### src/rtl/mchester_encode.sv
`default_nettype none
// ============================================================================
// Module   : mchester_encode
// Brief    : Manchester transmitter for the tag frame. Each bit is sent MSB
//            first as its true value then its complement, with a toggle
//            strobe at every half-bit boundary. Clocked from sqwv.
//            Optional build macro MCHESTER_REPEAT_EN enables gapless frame
//            repetition while start is held high.
// Revision : 1.0 - initial release
// ============================================================================
module mchester_encode #(
    parameter int HALF_BIT_CYCLES = 32,
    parameter int FRAME_BITS      = 45
) (
    input  logic                  sqwv,
    input  logic                  manual_n,
    input  logic                  start,
    input  logic [FRAME_BITS-1:0] data,
    output logic                  busy,
    output logic                  done,
    output logic                  fsk_in,
    output logic                  fsk_in_trigger
);

    localparam int c_HCW = (HALF_BIT_CYCLES > 1) ? $clog2(HALF_BIT_CYCLES) : 1;
    localparam int c_BCW = $clog2(FRAME_BITS + 1);

    localparam logic [c_HCW-1:0] c_HALF_LAST = c_HCW'(HALF_BIT_CYCLES - 1);
    localparam logic [c_BCW-1:0] c_BIT_LAST  = c_BCW'(FRAME_BITS - 1);

    localparam logic [1:0] c_IDLE  = 2'd0;
    localparam logic [1:0] c_HALF1 = 2'd1;
    localparam logic [1:0] c_HALF2 = 2'd2;
    localparam logic [1:0] c_DONE  = 2'd3;

    logic [1:0]            r_state;
    logic [FRAME_BITS-1:0] r_shift;
    logic [c_BCW-1:0]      r_bit_cnt;
    logic [c_HCW-1:0]      r_half_cnt;
    logic                  r_busy;
    logic                  r_done;
    logic                  r_fsk;
    logic                  r_trig;
`ifdef MCHESTER_REPEAT_EN
    logic [FRAME_BITS-1:0] r_copy;
`endif

    logic w_half_end;
    assign w_half_end = (r_half_cnt == c_HALF_LAST);

    always_ff @(posedge sqwv or negedge manual_n) begin
        if (!manual_n) begin
            r_state    <= c_IDLE;
            r_shift    <= '0;
            r_bit_cnt  <= '0;
            r_half_cnt <= '0;
            r_busy     <= 1'b0;
            r_done     <= 1'b0;
            r_fsk      <= 1'b0;
            r_trig     <= 1'b0;
`ifdef MCHESTER_REPEAT_EN
            r_copy     <= '0;
`endif
        end else begin
            r_done <= 1'b0;
            case (r_state)
                c_IDLE: begin
                    if (start) begin
                        r_shift    <= data;
`ifdef MCHESTER_REPEAT_EN
                        r_copy     <= data;
`endif
                        r_bit_cnt  <= c_BIT_LAST;
                        r_half_cnt <= '0;
                        r_fsk      <= data[FRAME_BITS-1];
                        r_trig     <= ~r_trig;
                        r_busy     <= 1'b1;
                        r_state    <= c_HALF1;
                    end
                end
                c_HALF1: begin
                    if (w_half_end) begin
                        r_half_cnt <= '0;
                        r_fsk      <= ~r_shift[FRAME_BITS-1];
                        r_trig     <= ~r_trig;
                        r_state    <= c_HALF2;
                    end else begin
                        r_half_cnt <= r_half_cnt + 1'b1;
                    end
                end
                c_HALF2: begin
                    if (w_half_end) begin
                        r_half_cnt <= '0;
                        // r_bit_cnt holds how many bits remain after the current one
                        if (r_bit_cnt != '0) begin
                            r_shift   <= {r_shift[FRAME_BITS-2:0], 1'b0};
                            r_bit_cnt <= r_bit_cnt - 1'b1;
                            r_fsk     <= r_shift[FRAME_BITS-2];
                            r_trig    <= ~r_trig;
                            r_state   <= c_HALF1;
                        end
`ifdef MCHESTER_REPEAT_EN
                        else if (start) begin
                            r_shift   <= r_copy;
                            r_bit_cnt <= c_BIT_LAST;
                            r_fsk     <= r_copy[FRAME_BITS-1];
                            r_trig    <= ~r_trig;
                            r_done    <= 1'b1;
                            r_state   <= c_HALF1;
                        end
`endif
                        else begin
                            r_busy  <= 1'b0;
                            r_done  <= 1'b1;
                            r_fsk   <= 1'b0;
                            r_state <= c_DONE;
                        end
                    end else begin
                        r_half_cnt <= r_half_cnt + 1'b1;
                    end
                end
                c_DONE: begin
                    r_state <= c_IDLE;
                end
                default: begin
                    r_state <= c_IDLE;
                end
            endcase
        end
    end

    assign busy           = r_busy;
    assign done           = r_done;
    assign fsk_in         = r_fsk;
    assign fsk_in_trigger = r_trig;

endmodule
`default_nettype wire

### config.mk
export PLATFORM = asap7
export DESIGN_NAME = mchester_encode
export DESIGN_NICKNAME = d
export VERILOG_FILES = /design/src/rtl/mchester_encode.sv
export SDC_FILE = /design/constraint.sdc
export NUM_CORES = 1
export LEC_CHECK = 0
export BUFFER_PORTS_ARGS = -buffer_cell BUFx2_ASAP7_75t_R
export CORE_UTILIZATION = 59
export CORNER = TC
export CTS_CLUSTER_DIAMETER = 20
export DETAILED_ROUTE_END_ITERATION = 8
export HOLD_SLACK_MARGIN = 3.0
export PLACE_DENSITY = 0.82
export SLEW_MARGIN = 20
export SYNTH_ARGS = -nofsm -noshare
export SYNTH_HDL_FRONTEND = slang
export SYNTH_SLANG_ARGS = --single-unit
### constraint.sdc
# times in ps, capacitances in fF
create_clock -name sqwv -period 550 [get_ports sqwv]
set_clock_uncertainty 5 [all_clocks]
set_input_delay 110 -clock sqwv [delete_from_list [all_inputs] [get_ports sqwv]]
set_output_delay 110 -clock sqwv [all_outputs]
set_load 1 [all_outputs]
==> flow_metrics.env, run 1 <==
export IMPL_use_m2_pct=21.68
export IMPL_dp_slack_ps=156.7
export IMPL_cts_buffer_depth=2
export IMPL_use_m3_pct=18.42
export IMPL_grt_pass1_wl_um=1678
export IMPL_powerDensity_nw_per_um2=8858
export IMPL_clkTransAtPathRegs_ps=30
export IMPL_vias=4106
export IMPL_dpl_cell_area_sq_um=59.43
export IMPL_fmax_mhz=2438
export IMPL_ff2ff_path_depth=6
export IMPL_cp_max_fo=82
export IMPL_synth_cells=406
export IMPL_synth_seq_cells=62
export IMPL_netlist_area_leader_share_pct=44.03
export IMPL_syn_avg_cell_area_sq_um=0.1315
export IMPL_final_cell_mix="AO21x1 (90), BUFx2 (63), DFFASRHQNx1 (62), TIEHIx1 (62), INVx1 (59)"
export IMPL_pin_count=52
export IMPL_grtUsageTotal_pct=9.429
export IMPL_drtIter0Drc=194
export IMPL_drc_errors=0
export IMPL_die_height_um=11.51
export IMPL_end_kind="register"
export IMPL_p_total_uw=541.7
export IMPL_cts_tree="built"
export IMPL_grt_max_degree=83
export IMPL_overflow=0
export IMPL_drive_gt1_share_pct=27.13
export IMPL_status="finished clean"
export IMPL_top_usage_layer="M2"
export IMPL_dieArea_sq_um=132.5
export IMPL_first_pass_iters=4
export IMPL_start_util_pct=61.53
export IMPL_synth_area_leaders="DFFASRHQNx1 (44%), AO21x1 (15%), OA211x2 (10%), AND3x1 (9.3%), INVx1 (4.8%)"
export IMPL_gp_congestion=0.5297
export IMPL_ys_flop_type="DFFASRHQNx1"
export IMPL_min_period_ps=410.2
export IMPL_finalCritPeriodShare_pct=74.58
export IMPL_worstSetupPathType="reg2reg"
export IMPL_cp_arrival_ps=461
export IMPL_maxCapViolCount=0
export IMPL_maxSlewHeadroom_pct=51.60
export IMPL_report_final_slew_viol_count=0
export IMPL_rows=34
export IMPL_clock_sinks=62
export IMPL_timing_rr_end="r_bit_cnt[2]$_DFFE_PN0P_"
export IMPL_htreeDepth=3
export IMPL_wl_per_cell_um=1.754
export IMPL_ant_nets=0
export IMPL_core_sq_um=86.75
export IMPL_design_area_sq_um=61.15
export IMPL_cts_root_buf="BUFx2"
export IMPL_numPortBuffers=51
export IMPL_timing_rr_start="r_state[1]$_DFFE_PN0P_"
export IMPL_setup_tns_ps=0
export IMPL_area_growth_pct=14.56
export IMPL_synthArstFlopShare_pct=100.0
export IMPL_yosysWarnings=1
export IMPL_required_ps=600
export IMPL_nets=549
export IMPL_synth_area_leader_cell="DFFASRHQNx1"
export IMPL_antenna_cells=0
export IMPL_final_core_util_pct=70.49
export IMPL_ctsResizeCount=0
export IMPL_setup_violations=0
export IMPL_r2r_slack_ps=140
export IMPL_synthDistinctLibCells=26
export IMPL_hpwl_um=670
export IMPL_startpoint_type="register"
export IMPL_leakagePower_uw=0.04093
export IMPL_synth_seq_area_share_pct=44.03
export IMPL_fin_ws_ps=139.8
export IMPL_use_m4_pct=2.600
export IMPL_ir_drop_mv=2.323
export IMPL_cts_setup_buffers=0
export IMPL_hold_path_class="in2async"
export IMPL_drt_vias_per_instance=7.166
export IMPL_cts_buffers=9
export IMPL_rsz0062_at_grt="false"
export IMPL_tightest_slew_ps=154.9
export IMPL_cts_hold_buf=0
export IMPL_clock_latency_ps=63
export IMPL_layout_commonest_cell="AO21x1"
export IMPL_wirelength_um=1005
export IMPL_hold_viol_final=0
export IMPL_grt_pass1_vias=3762
export IMPL_syn_area_sq_um=53.38
export IMPL_dieWidth_um=11.51
[sequential cells by signal (all words and copies together), names as in the netlist]
name,flops
done,1
fsk_in_trigger,1
r_bit_cnt,6
r_state,2
fsk_in,1
r_half_cnt,5
busy,1
r_shift,45
[report_power, final]
| group | total, uW | internal (uW) | switching [uW] |
|---|---|---|---|
| Sequential | 228 | 203 | 25.1 |
| Clock | 86.3 | 41.2 | 45.0 |
| Combinational | 228 | 122 | 106 |
[cells in the mapped netlist, drive strengths merged (2+ instances only)]
cell / count
AND2: 5
AND3: 57
AO21: 90
AO221: 2
AOI21: 5
AOI211: 2
BUF: 38
DFFASRHQN: 62
INV: 59
NAND2: 5
NOR2: 2
OA21: 6
OA211: 47
OAI21: 7
OAI22: 2
OR3: 7
OR5: 2
XNOR2: 2
[stage by stage]
stage / hold WS [ps] / cells
after global placement: 56.07 / 556
after detailed placement: 56.39 / 556
final: 53.75 / 573
after global routing: 51.29 / 573
after floorplan: 53.70 / 467
after CTS: 53.47 / 571
[critical path, cell delays in order, from the launching register on]
cell and delay, ps:
DFFASRHQNx1 85, INVx1 23, BUFx3 43, NAND2x1 58, BUFx6f 51, OR5x1 61, OA211x2 37
[cells by family after synthesis]
| logic type | share of synthesized area [%] |
|---|---|
| AO/OA/AOI/OAI | 31.03 |
| AND/OR/NAND/NOR | 13.55 |
| XOR/XNOR | 0.6009 |
| other | 0.08194 |
| flip-flops | 44.03 |
| buffers and inverters | 10.71 |
[final cells by class]
cell class | count | area [sq um]
clock buffers | 15 | 1.429
fillers | 490 | 25.60
inverters | 59 | 2.581
multi-input cells | 246 | 24.12
flip-flops and latches | 62 | 23.50
well taps | 68 | 1.983
tie cells | 62 | 2.712
repair buffers | 61 | 4.826
[per-layer routing]
layer,wire (um),up-vias
M3,491,321
M1,-,1544
M7,0,-
M5,46,0
M6,0,0
M2,352,2200
M4,115,41
[worst max-delay path by stage]
stage	start	end	slack [ps]
6_report	r_state[1]$_DFFE_PN0P_	r_bit_cnt[2]$_DFFE_PN0P_	140
2_1_floorplan	r_half_cnt[3]$_DFFE_PN0P_	r_shift[22]$_DFFE_PN0P_	258
5_1_grt	r_state[1]$_DFFE_PN0P_	r_bit_cnt[1]$_DFFE_PN0P_	133
3_5_place_dp	r_state[1]$_DFFE_PN0P_	r_bit_cnt[1]$_DFFE_PN0P_	157
3_3_place_gp	r_state[1]$_DFFE_PN0P_	r_bit_cnt[4]$_DFFE_PN0P_	166
4_1_cts	r_state[1]$_DFFE_PN0P_	r_bit_cnt[4]$_DFFE_PN0P_	155
Power figures use the tool's default switching activity.
==> run 2, diff against run 1 <==
--- a/config.mk
+++ b/config.mk
@@ -5,13 +5,14 @@
 export SDC_FILE = /design/constraint.sdc
 export NUM_CORES = 1
 export LEC_CHECK = 0
+export ABC_AREA = 1
 export BUFFER_PORTS_ARGS = -buffer_cell BUFx2_ASAP7_75t_R
-export CORE_UTILIZATION = 59
+export CORE_UTILIZATION = 54
 export CORNER = TC
 export CTS_CLUSTER_DIAMETER = 20
 export DETAILED_ROUTE_END_ITERATION = 8
 export HOLD_SLACK_MARGIN = 3.0
-export PLACE_DENSITY = 0.82
+export PLACE_DENSITY = 0.79
 export SLEW_MARGIN = 20
 export SYNTH_ARGS = -nofsm -noshare
 export SYNTH_HDL_FRONTEND = slang
==> constraint.sdc (replaced) <==
# times in ps, capacitances in fF
create_clock -name sqwv -period 370 [get_ports sqwv]
set_clock_uncertainty 5 [all_clocks]
set_input_delay 74 -clock sqwv [delete_from_list [all_inputs] [get_ports sqwv]]
set_output_delay 74 -clock sqwv [all_outputs]
set_load 1 [all_outputs]
==> run 2 against run 1 <==
  * Sequential share of layout area is 5.3 points lower
  * Critical path depth up 1
  * Clock power is 75% higher
  * Design area grew 16%
  * Sequential power rose by 75%
==> flow_metrics.env, run 2 <==
export IMPL_grt_max_degree=96
export IMPL_reg_top3="r_shift: 45 flops, r_bit_cnt: 6 flops, r_half_cnt: 5 flops"
export IMPL_r2r_slack_ps=39
export IMPL_regArea_sq_um=23.50
export IMPL_required_ps=407
export IMPL_leakagePower_uw=0.04212
export IMPL_syn_avg_cell_area_sq_um=0.1355
export IMPL_tightest_slew_ps=180.0
export IMPL_overflow=0
export IMPL_cts_setup_buffers=0
export IMPL_nets=612
export IMPL_synth_area_leader_cell="DFFASRHQNx1"
export IMPL_drive_gt1_share_pct=16.40
export IMPL_fmax_mhz=3021
export IMPL_cts_tree="built"
export IMPL_powerDensity_nw_per_um2=18260
export IMPL_hold_viol_final=0
export IMPL_synthTopCellsByCount="INVx1 (64), NAND2x1 (64), DFFASRHQNx1 (62)"
export IMPL_setup_violations=0
export IMPL_cts_root_buf="BUFx4"
export IMPL_wirelength_um=1041
export IMPL_clock_latency_ps=61
export IMPL_maxSlewHeadroom_pct=43.75
export IMPL_timing_rr_start="r_state[1]$_DFFE_PN0P_"
export IMPL_end_kind="register"
export IMPL_hold_path_class="in2async"
export IMPL_top_usage_layer="M2"
export IMPL_dieWidth_um=12.80
export IMPL_drc_errors=0
export IMPL_grt_pass1_vias=4044
export IMPL_use_m2_pct=18.34
export IMPL_p_int_uw=657.4
export IMPL_htreeDepth=3
export IMPL_pwr_share_seq_pct=30.9
export IMPL_synth_cells=465
export IMPL_vias=4088
export IMPL_ys_flop_type="DFFASRHQNx1"
export IMPL_p_comb_share_pct=57.5
export IMPL_final_cell_mix="INVx1 (64), NAND2x1 (64), DFFASRHQNx1 (62), TIEHIx1 (62), OAI21x1 (57)"
export IMPL_numPortBuffers=51
export IMPL_syn_area_sq_um=63.02
export IMPL_setup_tns_ps=0
export IMPL_cts_buffers=9
export IMPL_maxCapViolCount=0
export IMPL_grt_pass1_wl_um=1779
export IMPL_antenna_cells=0
export IMPL_drtIter0Drc=116
export IMPL_start_util_pct=55.69
export IMPL_final_core_util_pct=62.70
export IMPL_cp_max_fo=95
export IMPL_dieArea_sq_um=163.9
export IMPL_setup_worst_path_start="r_state[1]$_DFFE_PN0P_"
export IMPL_ant_nets=0
export IMPL_grtUsageTotal_pct=8.244
export IMPL_core_sq_um=113.2
export IMPL_synthDistinctLibCells=26
export IMPL_yosysWarnings=1
export IMPL_synth_seq_area_share_pct=37.30
export IMPL_first_pass_iters=3
export IMPL_rows=39
export IMPL_ir_drop_mv=10.30
export IMPL_synth_area_leaders="DFFASRHQNx1 (37%), NAND3x1 (13%), OAI21x1 (11%), NAND2x1 (8.9%), NOR2x1 (7.4%)"
export IMPL_largest_reg_flops=45
export IMPL_status="finished clean"
export IMPL_clkTransAtPathRegs_ps=19
export IMPL_filler_cell_count=598
export IMPL_pin_count=52
export IMPL_setup_worst_path_end="r_bit_cnt[3]$_DFFE_PN0P_"
export IMPL_synthArstFlopShare_pct=100.0
export IMPL_cts_hold_buf=0
export IMPL_cts_buffer_depth=2
export IMPL_hpwl_um=699.6
export IMPL_min_period_ps=331.0
export IMPL_finalCritPeriodShare_pct=89.47
export IMPL_wl_per_cell_um=1.614
export IMPL_startpoint_type="register"
export IMPL_top_register="r_shift"
export IMPL_die_height_um=12.80
export IMPL_pwr_share_clk_pct=11.7
export IMPL_fin_ws_ps=38.97
export IMPL_gp_congestion=0.5087
export IMPL_use_m4_pct=1.895
export IMPL_clock_sinks=62
export IMPL_multi_input_area_sq_um=33.01
export IMPL_worstSetupPathType="reg2reg"
export IMPL_ctsResizeCount=0
export IMPL_timing_rr_end="r_bit_cnt[3]$_DFFE_PN0P_"
export IMPL_ff2ff_path_depth=7
export IMPL_synth_seq_cells=62
export IMPL_use_m3_pct=16.57
export IMPL_area_growth_pct=12.59
export IMPL_switching_share_pct=49.24
export IMPL_power_switching_uw=637.9
export IMPL_drt_vias_per_instance=6.338
export IMPL_dp_slack_ps=59.11
export IMPL_rsz0062_at_grt="false"
export IMPL_cp_arrival_ps=368
export IMPL_report_final_slew_viol_count=0
export IMPL_netlist_area_leader_share_pct=37.30
[run 2: changes by cell type after synthesis, moves of 7 or more]
cell | previous run | this run
NAND2x1 | 5 | 64
OA211x2 | 47 | 0
OR3x1 | 7 | 0
OAI21x1 | 7 | 57
AO21x1 | 90 | 46
NAND3x1 | 0 | 50
AND3x1 | 57 | 1
NOR2x1 | 2 | 53
BUFx2 | 29 | 8
[run 2: logic make-up (layout without fill, tap and decap cells)]
| logic type | count (synthesis) | count (layout) | share of synthesized area, % |
|---|---|---|---|
| simple gates | 178 | 178 | 31.21 |
| compound gates | 119 | 119 | 19.90 |
| flops | 62 | 62 | 37.30 |
| buf+inv | 100 | 141 | 10.25 |
| other cells | 1 | 62 | 0.06941 |
| xor+xnor | 5 | 5 | 1.273 |
[run 2: worst min-delay path by stage]
stage	to	slack (ps)
CTS	r_shift[33]$_DFFE_PN0P_	23
detailed placement	busy$_DFFE_PN0P_	54
global route	r_shift[35]$_DFFE_PN0P_	22
floorplan	busy$_DFFE_PN0P_	48
global placement	busy$_DFFE_PN0P_	53
finish	r_shift[35]$_DFFE_PN0P_	22
[run 2: worst max-delay path, cell delays in order (launching register included)]
cell and delay [ps]:
DFFASRHQNx1 76, INVx2 23, NAND2x2 18, BUFx6f 65
NOR2x1 43, OAI21x1 17, NAND3x1 12, NAND2x1 18
[run 2: per-stage QoR]
stage	std cells	area (sq um)	total power, uW	hold WS (ps)
after floorplan	526	65.68	1130	47.84
after global placement	631	69.23	1138	53.27
after detailed placement	631	69.23	1150	54.22
after CTS	645	70.95	1300	22.95
after global routing	645	70.95	1349	21.60
final	645	70.95	1295	21.84
[run 2: routing by layer]
metal  vias up  wire (um)
M3         176        520
M1        1607          -
M4          45         70
M5           0         49
M6           0          0
M7           -          0
M2        2260        400
[run 2: power by group through the flow]
stage	clock (uW)	combinational, uW	sequential (uW)
global placement	0	735	403
finish	151	744	400
detailed placement	0	745	405
global route	160	783	406
floorplan	0	733	396
CTS	153	747	400
[run 2: cell type report]
type,instances,area share (%)
Tie cell,62,3.822
Clock buffer,14,2.425
Tap cell,78,3.206
Sequential cell,62,33.13
Timing Repair Buffer,59,6.556
Multi-Input combinational cell,302,46.53
Inverter,68,4.336
==> run 3, diff against run 2 <==
--- a/config.mk
+++ b/config.mk
@@ -9,10 +9,11 @@
 export BUFFER_PORTS_ARGS = -buffer_cell BUFx2_ASAP7_75t_R
 export CORE_UTILIZATION = 54
 export CORNER = TC
+export CTS_BUF_LIST = BUFx16f_ASAP7_75t_R
 export CTS_CLUSTER_DIAMETER = 20
 export DETAILED_ROUTE_END_ITERATION = 8
 export HOLD_SLACK_MARGIN = 3.0
-export PLACE_DENSITY = 0.79
+export PLACE_DENSITY_LB_ADDON = 0.25
 export SLEW_MARGIN = 20
 export SYNTH_ARGS = -nofsm -noshare
 export SYNTH_HDL_FRONTEND = slang
==> run 3 against run 2 <==
  * Utilization is 1.8 points higher
  * Global-route usage hardly changed
  * Combinational power is 2% higher
  * Cell count is 0.78% higher
  * Largest cell class unchanged
==> flow_metrics.env, run 3 (synthesized netlist as in run 2, its figures left out) <==
export IMPL_reg_top3="r_shift: 45 flops, r_bit_cnt: 6 flops, r_half_cnt: 5 flops"
export IMPL_drc_errors=0
export IMPL_final_cell_mix="INVx1 (66), NAND2x1 (64), DFFASRHQNx1 (62), TIEHIx1 (62), OAI21x1 (57)"
export IMPL_wirelength_um=1038
export IMPL_hold_path_depth=3
export IMPL_p_comb_share_pct=53.4
export IMPL_filler_cell_count=616
export IMPL_hold_viol_final=0
export IMPL_slowest_stage="DFFASRHQNx1"
export IMPL_whs_ps=50.33
export IMPL_powerDensity_nw_per_um2=19500
export IMPL_overflow=0
export IMPL_htreeDepth=3
export IMPL_grt_pass1_vias=4031
export IMPL_switching_share_pct=46.72
export IMPL_crit_family="buffers and inverters"
export IMPL_crit_buf_inv=2
export IMPL_end_kind="register"
export IMPL_finalCritPeriodShare_pct=84.64
export IMPL_report_final_slew_viol_count=0
export IMPL_dieWidth_um=12.80
export IMPL_nets=615
export IMPL_drive_gt1_share_pct=16.78
export IMPL_ir_drop_mv=9.245
export IMPL_rsz0062_at_grt="false"
export IMPL_maxSlewHeadroom_pct=40.21
export IMPL_drt_vias_per_instance=6.358
export IMPL_hp_start="data[44]"
export IMPL_vias=4133
export IMPL_grt_pass1_wl_um=1784
export IMPL_area_growth_pct=15.78
export IMPL_core_sq_um=113.2
export IMPL_timing_rr_end="r_shift[31]$_DFFE_PN0P_"
export IMPL_pwr_share_clk_pct=18.4
export IMPL_timing_rr_start="r_state[1]$_DFFE_PN0P_"
export IMPL_dieArea_sq_um=163.9
export IMPL_required_ps=404
export IMPL_wl_per_cell_um=1.597
export IMPL_drtIter0Drc=68
export IMPL_ant_nets=0
export IMPL_top_register="r_shift"
export IMPL_worstSetupPathType="reg2reg"
export IMPL_start_util_pct=55.69
export IMPL_cp_arrival_ps=347
export IMPL_p_int_uw=758.0
export IMPL_largest_reg_flops=45
export IMPL_leakagePower_uw=0.04559
export IMPL_setup_tns_ps=0
export IMPL_crit_path_max_incr_delay_ps=73
export IMPL_clock_sinks=62
export IMPL_grt_max_degree=96
export IMPL_status="finished clean"
export IMPL_maxCapViolCount=0
export IMPL_cp_max_fo=95
export IMPL_grtUsageTotal_pct=8.237
export IMPL_r2r_slack_ps=57
export IMPL_pin_count=52
export IMPL_path_cells="INVx2 -> NAND2x2 -> BUFx6f -> NOR2x1 -> AO21x1 -> NAND3x1 -> NAND2x1"
export IMPL_cts_hold_buf=0
export IMPL_startpoint_type="register"
export IMPL_regArea_sq_um=23.50
export IMPL_cts_buffers=9
export IMPL_ctsResizeCount=0
export IMPL_hpwl_um=689.1
export IMPL_clock_latency_ps=47
export IMPL_setup_violations=0
export IMPL_cts_root_buf="BUFx16f"
export IMPL_clkTransAtPathRegs_ps=10
export IMPL_hold_end="fsk_in$_DFFE_PN0P_"
export IMPL_numPortBuffers=51
export IMPL_tightest_slew_ps=191.3
export IMPL_cts_buffer_depth=2
export IMPL_cts_tree="built"
export IMPL_power_switching_uw=664.6
export IMPL_die_height_um=12.80
export IMPL_gp_congestion=0.5313
export IMPL_rows=39
export IMPL_ff2ff_path_depth=7
export IMPL_min_period_ps=313.2
export IMPL_multi_input_area_sq_um=33.01
export IMPL_first_pass_iters=4
export IMPL_layout_commonest_cell="INVx1"
export IMPL_hold_path_class="in2reg"
export IMPL_fmax_mhz=3193
export IMPL_pwr_share_seq_pct=28.2
export IMPL_antenna_cells=0
export IMPL_cts_setup_buffers=0
==> run 3: worst max path at each step <==
stage	from	endpoint	slack, ps	cells after the start
4_1_cts	r_state[1]$_DFFE_PN0P_	r_shift[44]$_DFFE_PN0P_	64	7
5_1_grt	r_state[1]$_DFFE_PN0P_	r_shift[44]$_DFFE_PN0P_	45	7
6_report	r_state[1]$_DFFE_PN0P_	r_shift[31]$_DFFE_PN0P_	57	7
3_5_place_dp	r_state[1]$_DFFE_PN0P_	r_bit_cnt[3]$_DFFE_PN0P_	65	7
2_1_floorplan	r_half_cnt[0]$_DFFE_PN0P_	r_bit_cnt[0]$_DFFE_PN0P_	106	8
3_3_place_gp	r_half_cnt[0]$_DFFE_PN0P_	r_bit_cnt[5]$_DFFE_PN0P_	71	6
==> run 3: routing by layer <==
| layer | vias to the layer above | routed length, um | GRT usage [%] |
|---|---|---|---|
| M1 | 1615 | - | - |
| M2 | 2268 | 378 | 18.31 |
| M3 | 201 | 533 | 16.96 |
| M4 | 49 | 88 | 2.259 |
| M5 | 0 | 38 | 2.684 |
| M6 | 0 | 0 | 0 |
| M7 | - | 0 | 0 |
==> run 3: worst register-to-register path, stage by stage (launching register included) <==
cell	delay, ps
DFFASRHQNx1	73
INVx2	23
NAND2x2	19
BUFx6f	70
NOR2x1	53
AO21x1	30
NAND3x1	20
NAND2x1	12
==> run 3: metrics by stage <==
stage	setup slack [ps]	power [uW]	instances	util [%]	instance area (sq um)
finish	56.84	1423	650	64.48	72.96
detailed placement	64.77	1165	634	61.56	69.66
CTS	63.95	1431	650	64.48	72.96
floorplan	106.1	1130	526	-	65.68
global route	45.37	1484	650	64.48	72.96
global placement	71.31	1155	634	61.56	69.66
==> run 3: final cells by class <==
cell class                      instances  share of cell area [%]
Clock inverter                          7                  0.5596
Tap cell                               78                   3.118
Sequential cell                        62                   32.21
Timing Repair Buffer                   62                   6.974
Tie cell                               62                   3.717
Clock buffer                            9                   3.957
Multi-Input combinational cell        302                   45.24
Inverter                               68                   4.217
==> run 3: power by group through the flow <==
stage	clock (uW)	combinational, uW	sequential [uW]
3_3_place_gp	0	752	402
6_report	262	760	401
3_5_place_dp	0	761	404
4_1_cts	265	764	402
2_1_floorplan	0	733	396
5_1_grt	273	803	408
